`config.mk`:
```
export PLATFORM = ihp-sg13g2
export DESIGN_NAME = cvp14_mem_seq
export DESIGN_NICKNAME = d
export VERILOG_FILES = /design/src/rtl/cvp14_mem_seq_pkg.sv /design/src/rtl/cvp14_mem_seq_lat_pipe.sv /design/src/rtl/cvp14_mem_seq.sv
export SDC_FILE = /design/constraint.sdc
export NUM_CORES = 1
export LEC_CHECK = 0
export BUFFER_PORTS_ARGS = -buffer_cell sg13g2_buf_4
export CAP_MARGIN = 30
export CORE_UTILIZATION = 45
export CTS_CLUSTER_DIAMETER = 100
export DETAILED_ROUTE_END_ITERATION = 16
export PLACE_DENSITY = 0.87
export SYNTH_ARGS = -nofsm -noshare
export SYNTH_HDL_FRONTEND = slang
export SYNTH_SLANG_ARGS = --single-unit
```
`constraint.sdc`:
```
create_clock -name Clk1_i -period 1.7 [get_ports Clk1_i]
set_input_delay 0.34 -clock Clk1_i [delete_from_list [all_inputs] [get_ports Clk1_i]]
set_output_delay 0.34 -clock Clk1_i [all_outputs]
set_load 0.005 [all_outputs]
```
`src/rtl/cvp14_mem_seq_pkg.sv`:
```
// ============================================================================
// cvp14_pkg : shared encodings and widths for the CVP14 vector memory sequencer
// Revision  : 1.0
// ============================================================================
`default_nettype none

package cvp14_pkg;

    localparam int ADDR_W_DEF = 16;
    localparam int DATA_W_DEF = 16;
    localparam int IDX_W      = 4;
    localparam int LEN_W      = 5;

    typedef enum logic [1:0] {
        S_IDLE  = 2'd0,
        S_ISSUE = 2'd1,
        S_DRAIN = 2'd2,
        S_DONE  = 2'd3
    } state_t;

    function automatic logic [LEN_W-1:0] clamp_len(input logic [LEN_W-1:0] len,
                                                   input logic [LEN_W-1:0] max_len);
        return (len > max_len) ? max_len : len;
    endfunction

endpackage

`default_nettype wire

```
`src/rtl/cvp14_mem_seq_lat_pipe.sv`:
```
// ============================================================================
// cvp14_lat_pipe : RD_LAT-deep {valid, idx} shift register tracking DRAM reads
// Revision       : 1.0
// ============================================================================
`default_nettype none

module cvp14_lat_pipe #(
    parameter int RD_LAT = 1,
    parameter int IDX_W  = 4
) (
    input  logic             clk_i,
    input  logic             rst_i,
    input  logic             vld_i,
    input  logic [IDX_W-1:0] idx_i,
    output logic             vld_o,
    output logic [IDX_W-1:0] idx_o,
    output logic             empty_o
);

    logic [RD_LAT-1:0]            vld_q;
    logic [RD_LAT-1:0][IDX_W-1:0] idx_q;

    always_ff @(posedge clk_i or posedge rst_i) begin
        if (rst_i) begin
            vld_q <= '0;
            idx_q <= '0;
        end else begin
            vld_q[0] <= vld_i;
            idx_q[0] <= idx_i;
            for (int i = 1; i < RD_LAT; i++) begin
                vld_q[i] <= vld_q[i-1];
                idx_q[i] <= idx_q[i-1];
            end
        end
    end

    // "Empty" ignores the output stage: the read presented there is the last one owed.
    always_comb begin
        empty_o = 1'b1;
        for (int i = 0; i < RD_LAT - 1; i++) begin
            if (vld_q[i]) empty_o = 1'b0;
        end
    end

    assign vld_o = vld_q[RD_LAT-1];
    assign idx_o = idx_q[RD_LAT-1];

endmodule

`default_nettype wire

```
`src/rtl/cvp14_mem_seq.sv`:
```
// ============================================================================
// cvp14_mem_seq : vector load/store sequencer, one DRAM word access per cycle
// Optional      : CVP14_MEMSEQ_STRIDE_EN adds a Stride_i port (default unit stride)
// Revision      : 1.0
// ============================================================================
`default_nettype none

module cvp14_mem_seq
    import cvp14_pkg::*;
#(
    parameter int ADDR_W  = ADDR_W_DEF,
    parameter int DATA_W  = DATA_W_DEF,
    parameter int MAX_LEN = 16,
    parameter int RD_LAT  = 1
) (
    input  logic              Clk1_i,
    input  logic              Reset_i,
    input  logic              Start_i,
    input  logic              Write_i,
    input  logic [ADDR_W-1:0] BaseAddr_i,
    input  logic [LEN_W-1:0]  Len_i,
`ifdef CVP14_MEMSEQ_STRIDE_EN
    input  logic [ADDR_W-1:0] Stride_i,
`endif
    input  logic [DATA_W-1:0] EData_i,
    output logic [IDX_W-1:0]  ElemIdx_o,
    output logic              Busy_o,
    output logic              Done_o,
    output logic [ADDR_W-1:0] Addr_o,
    output logic              RD_o,
    output logic              WR_o,
    output logic [DATA_W-1:0] DataOut_o,
    input  logic [DATA_W-1:0] DataIn_i,
    output logic              RdValid_o,
    output logic [IDX_W-1:0]  RdIdx_o,
    output logic [DATA_W-1:0] RdData_o
);

    localparam logic [LEN_W-1:0] C_MAX_LEN = LEN_W'(MAX_LEN);

    state_t            state_q;
    logic              busy_q;
    logic              done_q;
    logic              rd_q;
    logic              wr_q;
    logic              write_q;
    logic              zwait_q;
    logic [ADDR_W-1:0] addr_q;
    logic [IDX_W-1:0]  idx_q;
    logic [LEN_W-1:0]  len_q;

    logic [LEN_W-1:0]  len_d;
    logic [ADDR_W-1:0] step;
    logic              last;
    logic              pipe_vld;
    logic [IDX_W-1:0]  pipe_idx;
    logic              pipe_empty;

    assign len_d = clamp_len(Len_i, C_MAX_LEN);
    assign last  = ({1'b0, idx_q} == (len_q - LEN_W'(1)));

`ifdef CVP14_MEMSEQ_STRIDE_EN
    logic [ADDR_W-1:0] stride_q;

    always_ff @(posedge Clk1_i or posedge Reset_i) begin
        if (Reset_i) begin
            stride_q <= '0;
        end else if (state_q == S_IDLE && Start_i) begin
            stride_q <= Stride_i;
        end
    end

    assign step = stride_q;
`else
    assign step = ADDR_W'(1);
`endif

    // Address advances by accumulation, so no multiplier is needed for the stride.
    always_ff @(posedge Clk1_i or posedge Reset_i) begin
        if (Reset_i) begin
            state_q <= S_IDLE;
            busy_q  <= 1'b0;
            done_q  <= 1'b0;
            rd_q    <= 1'b0;
            wr_q    <= 1'b0;
            write_q <= 1'b0;
            zwait_q <= 1'b0;
            addr_q  <= '0;
            idx_q   <= '0;
            len_q   <= '0;
        end else begin
            done_q <= 1'b0;
            case (state_q)
                S_IDLE: begin
                    if (Start_i) begin
                        write_q <= Write_i;
                        len_q   <= len_d;
                        addr_q  <= BaseAddr_i;
                        idx_q   <= '0;
                        busy_q  <= 1'b1;
                        zwait_q <= 1'b0;
                        if (len_d == '0) begin
                            state_q <= S_DONE;
                        end else begin
                            state_q <= S_ISSUE;
                            rd_q    <= ~Write_i;
                            wr_q    <= Write_i;
                        end
                    end
                end
                S_ISSUE: begin
                    if (last) begin
                        rd_q    <= 1'b0;
                        wr_q    <= 1'b0;
                        state_q <= write_q ? S_DONE : S_DRAIN;
                        done_q  <= write_q;
                    end else begin
                        idx_q  <= idx_q + IDX_W'(1);
                        addr_q <= addr_q + step;
                    end
                end
                S_DRAIN: begin
                    if (pipe_empty) begin
                        state_q <= S_DONE;
                        done_q  <= 1'b1;
                    end
                end
                S_DONE: begin
                    // A zero-length request idles two cycles here before pulsing Done.
                    if (done_q) begin
                        state_q <= S_IDLE;
                        busy_q  <= 1'b0;
                    end else if (zwait_q) begin
                        done_q <= 1'b1;
                    end else begin
                        zwait_q <= 1'b1;
                    end
                end
                default: state_q <= S_IDLE;
            endcase
        end
    end

    cvp14_lat_pipe #(
        .RD_LAT (RD_LAT),
        .IDX_W  (IDX_W)
    ) u_lat_pipe (
        .clk_i   (Clk1_i),
        .rst_i   (Reset_i),
        .vld_i   (rd_q),
        .idx_i   (idx_q),
        .vld_o   (pipe_vld),
        .idx_o   (pipe_idx),
        .empty_o (pipe_empty)
    );

    assign ElemIdx_o = idx_q;
    assign Busy_o    = busy_q;
    assign Done_o    = done_q;
    assign Addr_o    = addr_q;
    assign RD_o      = rd_q;
    assign WR_o      = wr_q;
    assign DataOut_o = EData_i;
    assign RdValid_o = pipe_vld;
    assign RdIdx_o   = pipe_idx;
    assign RdData_o  = pipe_vld ? DataIn_i : '0;

endmodule

`default_nettype wire

```
==> results of run 1 <==
kinds of logic (layout without fill, tap and decap cells):
family | after synthesis | count (layout)
buffers and inverters | 42 | 134
AOI/OAI and AO/OA | 55 | 55
and+or+nand+nor | 132 | 132
muxes | 3 | 3
xor gates and xnor gates | 2 | 2
DFF | 38 | 38
area by class of cell:
type / count / share of cell area
clock buffer: 9 / 0.02429
clock inverter: 2 / 0.002024
inverter: 15 / 0.01754
multi-input combinational: 192 / 0.3485
sequential: 38 / 0.3462
timing repair buffer: 108 / 0.2615
routing by layer:
layer   share of wire  vias up
Metal4          0.013        0
Metal5              0        -
Metal2           0.51      982
Metal1              -     1149
Metal3           0.47       46
power groups by stage:
stage | sequential [uW] | combinational (uW) | clock (uW)
floorplan | 1990 | 919 | 0
global placement | 2060 | 1530 | 0
detailed placement | 2080 | 1560 | 0
CTS | 2070 | 1570 | 410
global route | 2110 | 1730 | 447
finish | 2060 | 1570 | 403
metrics by stage:
stage | worst slack (ns) | area (um2)
finish | 0.2337 | 5378
global route | 0.1175 | 5378
CTS | 0.2819 | 5378
detailed placement | 0.2979 | 5236
global placement | 0.3642 | 5236
floorplan | 0.4913 | 4091
worst paths after layout:
path / from / end / slack, ns / cells past startpoint
worst min-delay path: RD_o / u_lat_pipe.vld_o / 0.22 / 0
worst max-delay path: ElemIdx_o[1] / ElemIdx_o[1] / 0.23 / 8
worst min register to register: RD_o / u_lat_pipe.vld_o / 0.22 / 0
max in group asynchronous: Reset_i / zwait_q / 0.85 / 4
worst max register to register: ElemIdx_o[1] / ElemIdx_o[1] / 0.23 / 8
min in group asynchronous: Reset_i / Addr_o[1] / 0.44 / 2
sequential cells by signal, summed over array words and instances, names as in the netlist:
signal and count:
ElemIdx_o 4, RD_o 1, Done_o 1, state_q 2
len_q 5, u_lat_pipe.idx_o 4, u_lat_pipe.vld_o 1, Addr_o 16
zwait_q 1, write_q 1, WR_o 1, Busy_o 1
cells in the mapped netlist:
library cell / instances
or2_1: 4
nor2_1: 27
buf_8: 3
and4_2: 1
buf_2: 1
xor2_1: 1
nor2b_1: 5
buf_1: 21
dfrbpq_1: 38
a21oi_1: 10
buf_4: 2
nor2_2: 1
nand2_2: 1
and3_1: 5
o21ai_1: 26
and2_2: 1
a221oi_1: 12
a21o_1: 4
nand2b_1: 8
a22oi_1: 3
nand3b_1: 5
and4_1: 3
nand2_1: 24
mux2_1: 3
or3_1: 3
nor4_1: 4
and3_2: 1
and2_1: 20
nand4_1: 5
nor3_1: 4
nand3_1: 9
inv_8: 1
xnor2_1: 1
inv_1: 14
or4_1: 1
==> summary.txt, run 1 <==
Run status
  • Status: complete, no violations

Final layout
  • Filler Cell Count: 464
  • Layout Cells excl Fill: 364
  • Finished Core Util: 0.6237
  • Multi-input gate area: 0.001874 mm2
  • Commonest non-fill, non-tap cell in the layout: buf_4
  • Area delta synth->final: 31.44%
  • Final net count: 421
  • Antenna fix cells: 0
  • Register area: 0.001862 mm2
  • Ratio of cells with drive above 1 in the final layout: 0.2830
  • Most frequent cells in the layout: 94 x buf_4, 38 x dfrbpq_1, 27 x nor2_1, 26 x o21ai_1, 24 x nand2_1

Clock tree
  • Sink Count: 38
  • H-tree levels: 3
  • # Post-CTS Setup Buffers: 0
  • Worst skew pair latency: 0.23 ns
  • # resized after CTS: 0
  • Clock buffer depth: 2
  • Root Buffer: buf_4
  • Clock transition at path regs: 0.04 ns
  • CTS tree: done
  • Total CTS buffers: 9
  • Cts hold-fix bufs: 0

Pwr
  • Power per cell area: 750.2 mW/mm2
  • Register share of total power: 0.512
  • Switching Fraction: 0.3030
  • Power after layout: 4034 uW
  • P_int: 2812 uW
  • Max rail drop VDD: 6.252 mV
  • Gate power share: 0.388
  • Leak Pwr: 0.2390 uW
  • Psw: 1222 uW
  • Clock power frac: 0.100

Drt
  • DRT iter0 DRCs: 96
  • Drc violations: 0
  • Wl on Metal2: 4.742 mm
  • Metal4 wire len: 124 um
  • Via count: 2177
  • Drt via density: 5.981
  • Routed wl Metal3: 4.380 mm
  • Routed len/inst: 25.40 um
  • WL final: 9.247 mm
  • Number of routed nets with antenna violations: 0
  • Drt first pass iters: 4

Logic synthesis
  • Seq/Total Area, Yosys: 0.4550
  • Post-Syn Area: 0.004091 mm2
  • Simple-gate portion of the synthesized area: 0.2949
  • Seq cells post-synth: 38
  • Post-synthesis mux area share: 0.01330
  • Avg Cell Area, Syn: 15.04 um2
  • Combinational family with the most area after synthesis: simple AND/OR/NAND/NOR gates
  • Synth top area share: 0.4550
  • Cell variety after synth: 35
  • Synth area leader: dfrbpq_1
  • Compound-gate portion of the synthesized area: 0.1428
  • Synth warn: 1
  • Synth Net Count: 329
  • Xor-xnor portion of the synthesized cell area: 0.007096
  • Top cells by area, synth: dfrbpq_1 46%, o21ai_1 5.8%, nor2_1 4.8%
  • Synth Instances: 272

Global routing
  • Vias in the first global route: 2256
  • First-pass GRT wire length: 14.62 mm
  • Largest net degree at the start of global routing: 9
  • Antenna violations before repair: 0
  • GR Layer Usage Metal4: 0.001370
  • Overflow left after global routing: 0
  • Global Route Metal2 Usage: 0.1877
  • GR Util All Layers: 0.07650
  • GR Layer Usage Metal3: 0.1248
  • GR peak layer: Metal2

Floorplanning
  • CORE AREA: 0.008622 mm2
  • Num ports: 118
  • Chip height: 130.4 um
  • Die ar.: 0.01699 mm2
  • Initial core utilization: 0.4745
  • Rows: 24
  • Tapcell Cnt: 0
  • Die Wd: 130.4 um

Setup path
  • Startpoint types: register
  • CP Cell Sequence: xnor2_1 -> a221oi_1 -> a21o_1 -> o21ai_1 -> buf_1 -> buf_1 -> o21ai_1 -> a21oi_1
  • Buffers plus inverters on the worst setup path: 2
  • Worst path max stage delay: 0.27 ns
  • Max stage delay cell, worst path: dfrbpq_1
  • CP endpoint kind: register
  • Critical path class: reg -> reg
  • Required @ worst endpoint: 1.79 ns
  • CP arrival: 1.56 ns
  • Largest delay share family, worst path: compound AO/OA/AOI/OAI gates
  • Max FO, Critical Path: 8

Placed design
  • Post-DP HPWL: 7.567 mm
  • Placed cells: 353
  • Routability Congestion: 0.5671
  • PortBufs: 85

Timing
  • Rel. slew slack: 0.8837
  • Crit share post-route: 0.8625
  • Tmin final: 1.466 ns
  • Final Slew Violations: 0
  • Post-route setup TNS: 0 ns
  • Setup-failing EPs final: 0
  • Fin Hold WS: 0.2182 ns
  • Max-fanout violation count: 0
  • Highest clock rate: 682.0 MHz
  • Worst slew pin tran: 0.2915 ns
  • RSZ-0062 raised after global routing: no
  • Hold Violations, Final: 0
  • Post-Route Skew: 0.006953 ns

Worst hold path
  • HP Class: reg -> reg

Job
  • Number of max-cap violations: 0
Note: power is estimated with default switching activity, not from simulation.
==> inputs of run 2 (changes only) <==
- BUFFER_PORTS_ARGS: -buffer_cell sg13g2_buf_4 -> -buffer_cell sg13g2_buf_2
- CTS_BUF_LIST: not set -> sg13g2_buf_8
- MAX_ROUTING_LAYER: not set -> Metal4
==> run 2 against run 1 <==
  * Cell count grew 0.27%
  * Register-to-register slack better by 0.06 ns
  * Clock power rose by 56%
  * Die area stayed put
  * Critical endpoint is now Addr_o[11]
  * Worst setup slack improved by 0.056 ns
  * First-iteration DRC count rose by 63%
  * Sequential power barely moved
  * Utilization fell by 4.3 points
==> summary.txt, run 2 (synthesis results as in run 1) <==
Timing
  • RSZ-0062 raised after global routing: no
  • Tmin final: 1.410 ns (-0.05597 ns)
  • Rel. slew slack: 0.8809 (-0.002792)
  • Worst slew pin tran: 0.2985 ns (+0.007001 ns)
  • Post-Route Skew: 0.003208 ns (-0.003745 ns)
  • Hold Violations, Final: 0 (unchanged)
  • Post-route setup TNS: 0 ns (unchanged)
  • Fin Hold WS: 0.2176 ns (-0.0006010 ns)
  • Final Slew Violations: 0 (unchanged)
  • Setup-failing EPs final: 0 (unchanged)
  • Highest clock rate: 709.0 MHz (+4.0%)
  • Max-fanout violation count: 0 (unchanged)
  • Crit share post-route: 0.8296 (-0.03293)

Setup path
  • CP arrival: 1.44 ns (-0.12 ns)
  • Largest delay share family, worst path: simple AND/OR/NAND/NOR gates
  • FF-to-FF Start: Addr_o[2]
  • Critical path class: reg -> reg
  • Reg-to-reg setup timing slack: 0.29 ns (+0.06 ns)
  • CP Cell Sequence: and4_2 -> and2_2 -> nand4_1 -> nor2_1 -> o21ai_1 -> a221oi_1
  • CP endpoint kind: register
  • Max stage delay cell, worst path: nand4_1
  • Max FO, Critical Path: 6 (-2)
  • Buffers plus inverters on the worst setup path: 0 (-2)
  • Required @ worst endpoint: 1.73 ns (-0.06 ns)
  • Worst path max stage delay: 0.29 ns (+0.02 ns)
  • Reg2reg path depth: 6 (-2)
  • Startpoint types: register
  • Reg2reg end: Addr_o[11]

Clock tree
  • Sink Count: 38 (unchanged)
  • # resized after CTS: 0 (unchanged)
  • Clock transition at path regs: 0.03 ns (about the same)
  • Worst skew pair latency: 0.17 ns (-0.06 ns)
  • CTS tree: done
  • H-tree levels: 3 (unchanged)
  • Clock buffer depth: 2 (unchanged)
  • Cts hold-fix bufs: 0 (unchanged)
  • Root Buffer: buf_8
  • Total CTS buffers: 9 (unchanged)
  • # Post-CTS Setup Buffers: 0 (unchanged)

Worst hold path
  • HP Class: reg -> reg
  • Hold Crit Start: RD_o
  • Hold path depth: 0 (unchanged)
  • Hold EP: u_lat_pipe.vld_o

Drt
  • Drt first pass iters: 4 (unchanged)
  • Drt via density: 6.121 (+2.3%)
  • Number of routed nets with antenna violations: 0 (unchanged)
  • DRT iter0 DRCs: 156 (+63%)
  • Routed len/inst: 25.68 um (+1.1%)
  • Drc violations: 0 (unchanged)
  • WL final: 9.372 mm (+1.4%)
  • Via count: 2234 (+2.6%)

Final layout
  • Ratio of cells with drive above 1 in the final layout: 0.2822 (-0.0007753)
  • Commonest non-fill, non-tap cell in the layout: buf_2
  • Final non-filler cell area: 0.005010 mm2 (-6.8%)
  • Finished Core Util: 0.5810 (-0.04272)
  • Antenna fix cells: 0 (unchanged)
  • Filler Cell Count: 491 (+5.8%)
  • Area delta synth->final: 22.44%
  • Max reg flops: 16 (unchanged)
  • Multi-input gate area: 0.001874 mm2 (unchanged)
  • Register area: 0.001862 mm2 (unchanged)
  • Final net count: 422 (+0.24%)
  • Most frequent cells in the layout: 87 x buf_2, 38 x dfrbpq_1, 27 x nor2_1, 26 x o21ai_1, 24 x nand2_1

Placed design
  • Post-DP HPWL: 7.575 mm (about the same)
  • Post-place instance area: 0.004786 mm2 (-8.6%)
  • PortBufs: 85 (unchanged)
  • Routability Congestion: 0.7343 (+29%)

Floorplanning
  • Rows: 24 (unchanged)
  • Die ar.: 0.01699 mm2 (unchanged)
  • Tapcell Cnt: 0 (unchanged)
  • Die Wd: 130.4 um (unchanged)
  • Chip height: 130.4 um (unchanged)
  • Num ports: 118 (unchanged)
  • Initial core utilization: 0.4745 (unchanged)
  • CORE AREA: 0.008622 mm2 (unchanged)

Pwr
  • Max rail drop VDD: 6.281 mV (+0.47%)
  • Power per cell area: 817.7 mW/mm2 (+9.0%)
  • Leak Pwr: 0.2524 uW (+5.6%)
  • Power after layout: 4096 uW (+1.5%)

Global routing
  • Overflow left after global routing: 0 (unchanged)
  • Largest net degree at the start of global routing: 9 (unchanged)
  • Vias in the first global route: 2271 (+0.66%)
  • GR Util All Layers: 0.1067 (+0.03018)
  • Antenna violations before repair: 0 (unchanged)
  • First-pass GRT wire length: 14.60 mm (-0.15%)

Job
  • Number of max-cap violations: 0 (unchanged)

Run status
  • Status: complete, no violations
-- run 2: how the worst max path moves through the flow --
stage / start / endpoint / slack, ns / cells past startpoint
after floorplan: Reset_i / Addr_o[0] / 0.49 / 1
after global placement: ElemIdx_o[1] / Addr_o[4] / 0.39 / 8
after detailed placement: ElemIdx_o[1] / Addr_o[9] / 0.32 / 8
after CTS: ElemIdx_o[1] / Addr_o[9] / 0.30 / 8
after global routing: ElemIdx_o[1] / Addr_o[9] / 0.15 / 8
final: Addr_o[2] / Addr_o[11] / 0.29 / 6
-- run 2: worst register-to-register path, stage by stage, from the launching register on --
cell and delay (ns):
dfrbpq_1 0.23, and4_2 0.24, and2_2 0.15, nand4_1 0.29
nor2_1 0.12, o21ai_1 0.08, a221oi_1 0.16
-- run 2: power by group --
part | switching [uW] | internal [uW] | total [uW]
Sequential | 263 | 1780 | 2050
Clock | 237 | 391 | 628
Combinational | 746 | 673 | 1420
-- run 2: cell type report --
cell class,instances,area share
Multi-Input combinational cell,192,0.3741
Clock inverter,2,0.002173
Inverter,15,0.01883
Clock buffer,9,0.04238
Timing Repair Buffer,109,0.1909
Sequential cell,38,0.3716
-- run 2: per-layer routing --
layer   GRT usage  up-vias  routed length (um)  share of wire
Metal1          -     1147                   -              -
Metal5          -        -                   0              0
Metal2     0.1885     1004                4509           0.48
Metal4   0.004659        0                 408          0.044
Metal3     0.1217       83                4454           0.48
-- run 2: through the flow --
step | worst slack (ns) | instances
after floorplan | 0.4913 | 272
after global placement | 0.3880 | 354
after detailed placement | 0.3239 | 354
after CTS | 0.3031 | 365
after global routing | 0.1457 | 365
final | 0.2897 | 365
==> inputs of run 3 (changes only) <==
- clock period: 1.7 -> 1.3 ns (I/O delays scaled with it)
==> run 3 against run 2 <==
  * The flow now finishes with violations (setup timing)
  * Non-clock buffer count grew 23
  * Fmax increased by 6.9%
  * Final area is 7.4% higher
  * Critical path type unchanged
  * Critical endpoint is now Addr_o[13]
  * Largest power group unchanged
==> summary.txt, run 3 (synthesis results as in run 1) <==
Timing
  • Final Slew Violations: 0 (unchanged)
  • Worst slew pin tran: 0.2455 ns (-0.05306 ns)
  • Crit share post-route: 1.015 (+0.1854)
  • Hold Violations, Final: 0 (unchanged)
  • Highest clock rate: 757.9 MHz (+6.9%)
  • Setup-failing EPs final: 3 (+3)
  • Tmin final: 1.319 ns (-0.09086 ns)
  • RSZ-0062 raised after global routing: yes
  • Max-fanout violation count: 0 (unchanged)
  • Post-route setup TNS: -0.04625 ns (-0.04625 ns)
  • Final worst slack: -0.01948 ns (-0.3091 ns)
  • Post-Route Skew: 0.003356 ns (+0.0001482 ns)
  • Rel. slew slack: 0.9021 (+0.02116)

Floorplanning
  • Chip height: 130.4 um (unchanged)
  • Rows: 24 (unchanged)
  • Die Wd: 130.4 um (unchanged)
  • Num ports: 118 (unchanged)
  • Die ar.: 0.01699 mm2 (unchanged)
  • CORE AREA: 0.008622 mm2 (unchanged)
  • Tapcell Cnt: 0 (unchanged)
  • Initial core utilization: 0.4745 (unchanged)

Final layout
  • Max reg flops: 16 (unchanged)
  • Commonest non-fill, non-tap cell in the layout: buf_2
  • Layout Cells excl Fill: 388 (+6.3%)
  • Final net count: 445 (+5.5%)
  • Ratio of cells with drive above 1 in the final layout: 0.3531 (+0.07090)
  • Area delta synth->final: 31.49%
  • Most frequent cells in the layout: 95 x buf_2, 32 x dfrbpq_1, 29 x buf_1, 26 x o21ai_1, 25 x nor2_1
  • Antenna fix cells: 0 (unchanged)

Placed design
  • Routability Congestion: 0.7197 (-2.0%)
  • Post-DP HPWL: 7.972 mm (+5.2%)
  • Placed cells: 368 (+4.0%)
  • PortBufs: 85 (unchanged)

Drt
  • Routed len/inst: 26.23 um (+2.2%)
  • Drt first pass iters: 4 (unchanged)
  • Number of routed nets with antenna violations: 0 (unchanged)
  • Via count: 2400 (+7.4%)
  • WL final: 10.18 mm (+8.6%)
  • Drc violations: 0 (unchanged)
  • DRT iter0 DRCs: 150 (-3.8%)
  • Drt via density: 6.186 (+1.1%)

Setup path
  • CP arrival: 1.37 ns (-0.07 ns)
  • Startpoint types: register
  • Max FO, Critical Path: 5 (-1)
  • Critical path class: reg -> reg
  • Reg-to-reg setup timing slack: -0.02 ns (-0.31 ns)
  • Reg2reg path depth: 9 (+3)
  • CP endpoint kind: register
  • Required @ worst endpoint: 1.35 ns (-0.38 ns)

Clock tree
  • Total CTS buffers: 9 (unchanged)
  • CTS tree: done
  • Root Buffer: buf_8
  • H-tree levels: 3 (unchanged)
  • Clock transition at path regs: 0.03 ns (about the same)
  • Clock buffer depth: 2 (unchanged)
  • Worst skew pair latency: 0.17 ns (about the same)
  • Sink Count: 38 (unchanged)
  • Cts hold-fix bufs: 0 (unchanged)

Global routing
  • Antenna violations before repair: 0 (unchanged)
  • First-pass GRT wire length: 15.24 mm (+4.3%)
  • Overflow left after global routing: 0 (unchanged)
  • Vias in the first global route: 2308 (+1.6%)
  • Largest net degree at the start of global routing: 9 (unchanged)
  • GR Util All Layers: 0.1111 (+0.004431)

Pwr
  • Power per cell area: 1073 mW/mm2 (+31%)
  • Leak Pwr: 0.2419 uW (-4.2%)
  • Max rail drop VDD: 7.559 mV (+20%)

Worst hold path
  • HP Class: reg -> reg
  • Hold path depth: 0 (unchanged)

Run status
  • Violated checks: setup timing
  • Status: finished, violations left

Job
  • Number of max-cap violations: 0 (unchanged)
==> run 3: cell count changes in the layout (fill, tap and decap cells not counted), sizes merged <==
| cell | delta |
|---|---|
| buf | +23 |
==> run 3: repair_timing <==
action,in CTS,in global routing
gates resized for setup,3,21
endpoints found under the setup margin,2,17
setup buffers,0,9
pin swaps,1,7
==> run 3: final timing paths <==
| path | start | end |
|---|---|---|
| setup / recovery | len_q[1] | Addr_o[13] |
| hold / removal | RD_o | u_lat_pipe.vld_o |
| setup reg to reg | len_q[1] | Addr_o[13] |
| hold reg to reg | RD_o | u_lat_pipe.vld_o |
| max in group asynchronous | Reset_i | Addr_o[11] |
| min in group asynchronous | Reset_i | Addr_o[2] |
==> run 3: per-layer routing <==
layer	routed length, um	GRT usage	part of all wire	vias to the layer above
Metal1	-	-	-	1192
Metal2	5146	0.2121	0.51	1088
Metal3	4349	0.1160	0.43	120
Metal4	682	0.003563	0.067	0
Metal5	0	-	0	-
==> run 3: report_power, final <==
group	switching (uW)	internal, uW
clock	306	512
combinational	1160	1120
sequential	319	2350
==> run 3: area by class of cell <==
class | count | area [um2]
Timing Repair Buffer | 132 | 1243
Inverter | 15 | 94.35
Multi-Input combinational cell | 192 | 1947
Clock inverter | 2 | 10.89
Clock buffer | 9 | 212.3
Sequential cell | 38 | 1872
Fill cell | 443 | 3242
==> run 3: critical path: stages (launching register included) <==
cell and delay (ns):
dfrbpq_2 0.20, buf_1 0.08, nor3_2 0.14, nor4_2 0.07
a21oi_2 0.12, o21ai_1 0.12, buf_2 0.13, buf_2 0.09
nor4_2 0.13, or3_1 0.12
==> run 3: per-stage QoR <==
stage / hold slack, ns / worst slack, ns / total power, uW / util / cell area [um2]
6_report: 0.2175 / -0.01948 / 5773 / 0.6239 / 5380
5_1_grt: 0.2325 / -0.1277 / 6120 / 0.6239 / 5380
4_1_cts: 0.2227 / -0.009538 / 5567 / 0.6042 / 5209
3_5_place_dp: 0.2142 / -0.01848 / 4693 / 0.5770 / 4975
3_3_place_gp: 0.2124 / 0.06946 / 4588 / 0.5770 / 4975
2_1_floorplan: 0.2098 / 0.1013 / 3808 / - / 4091
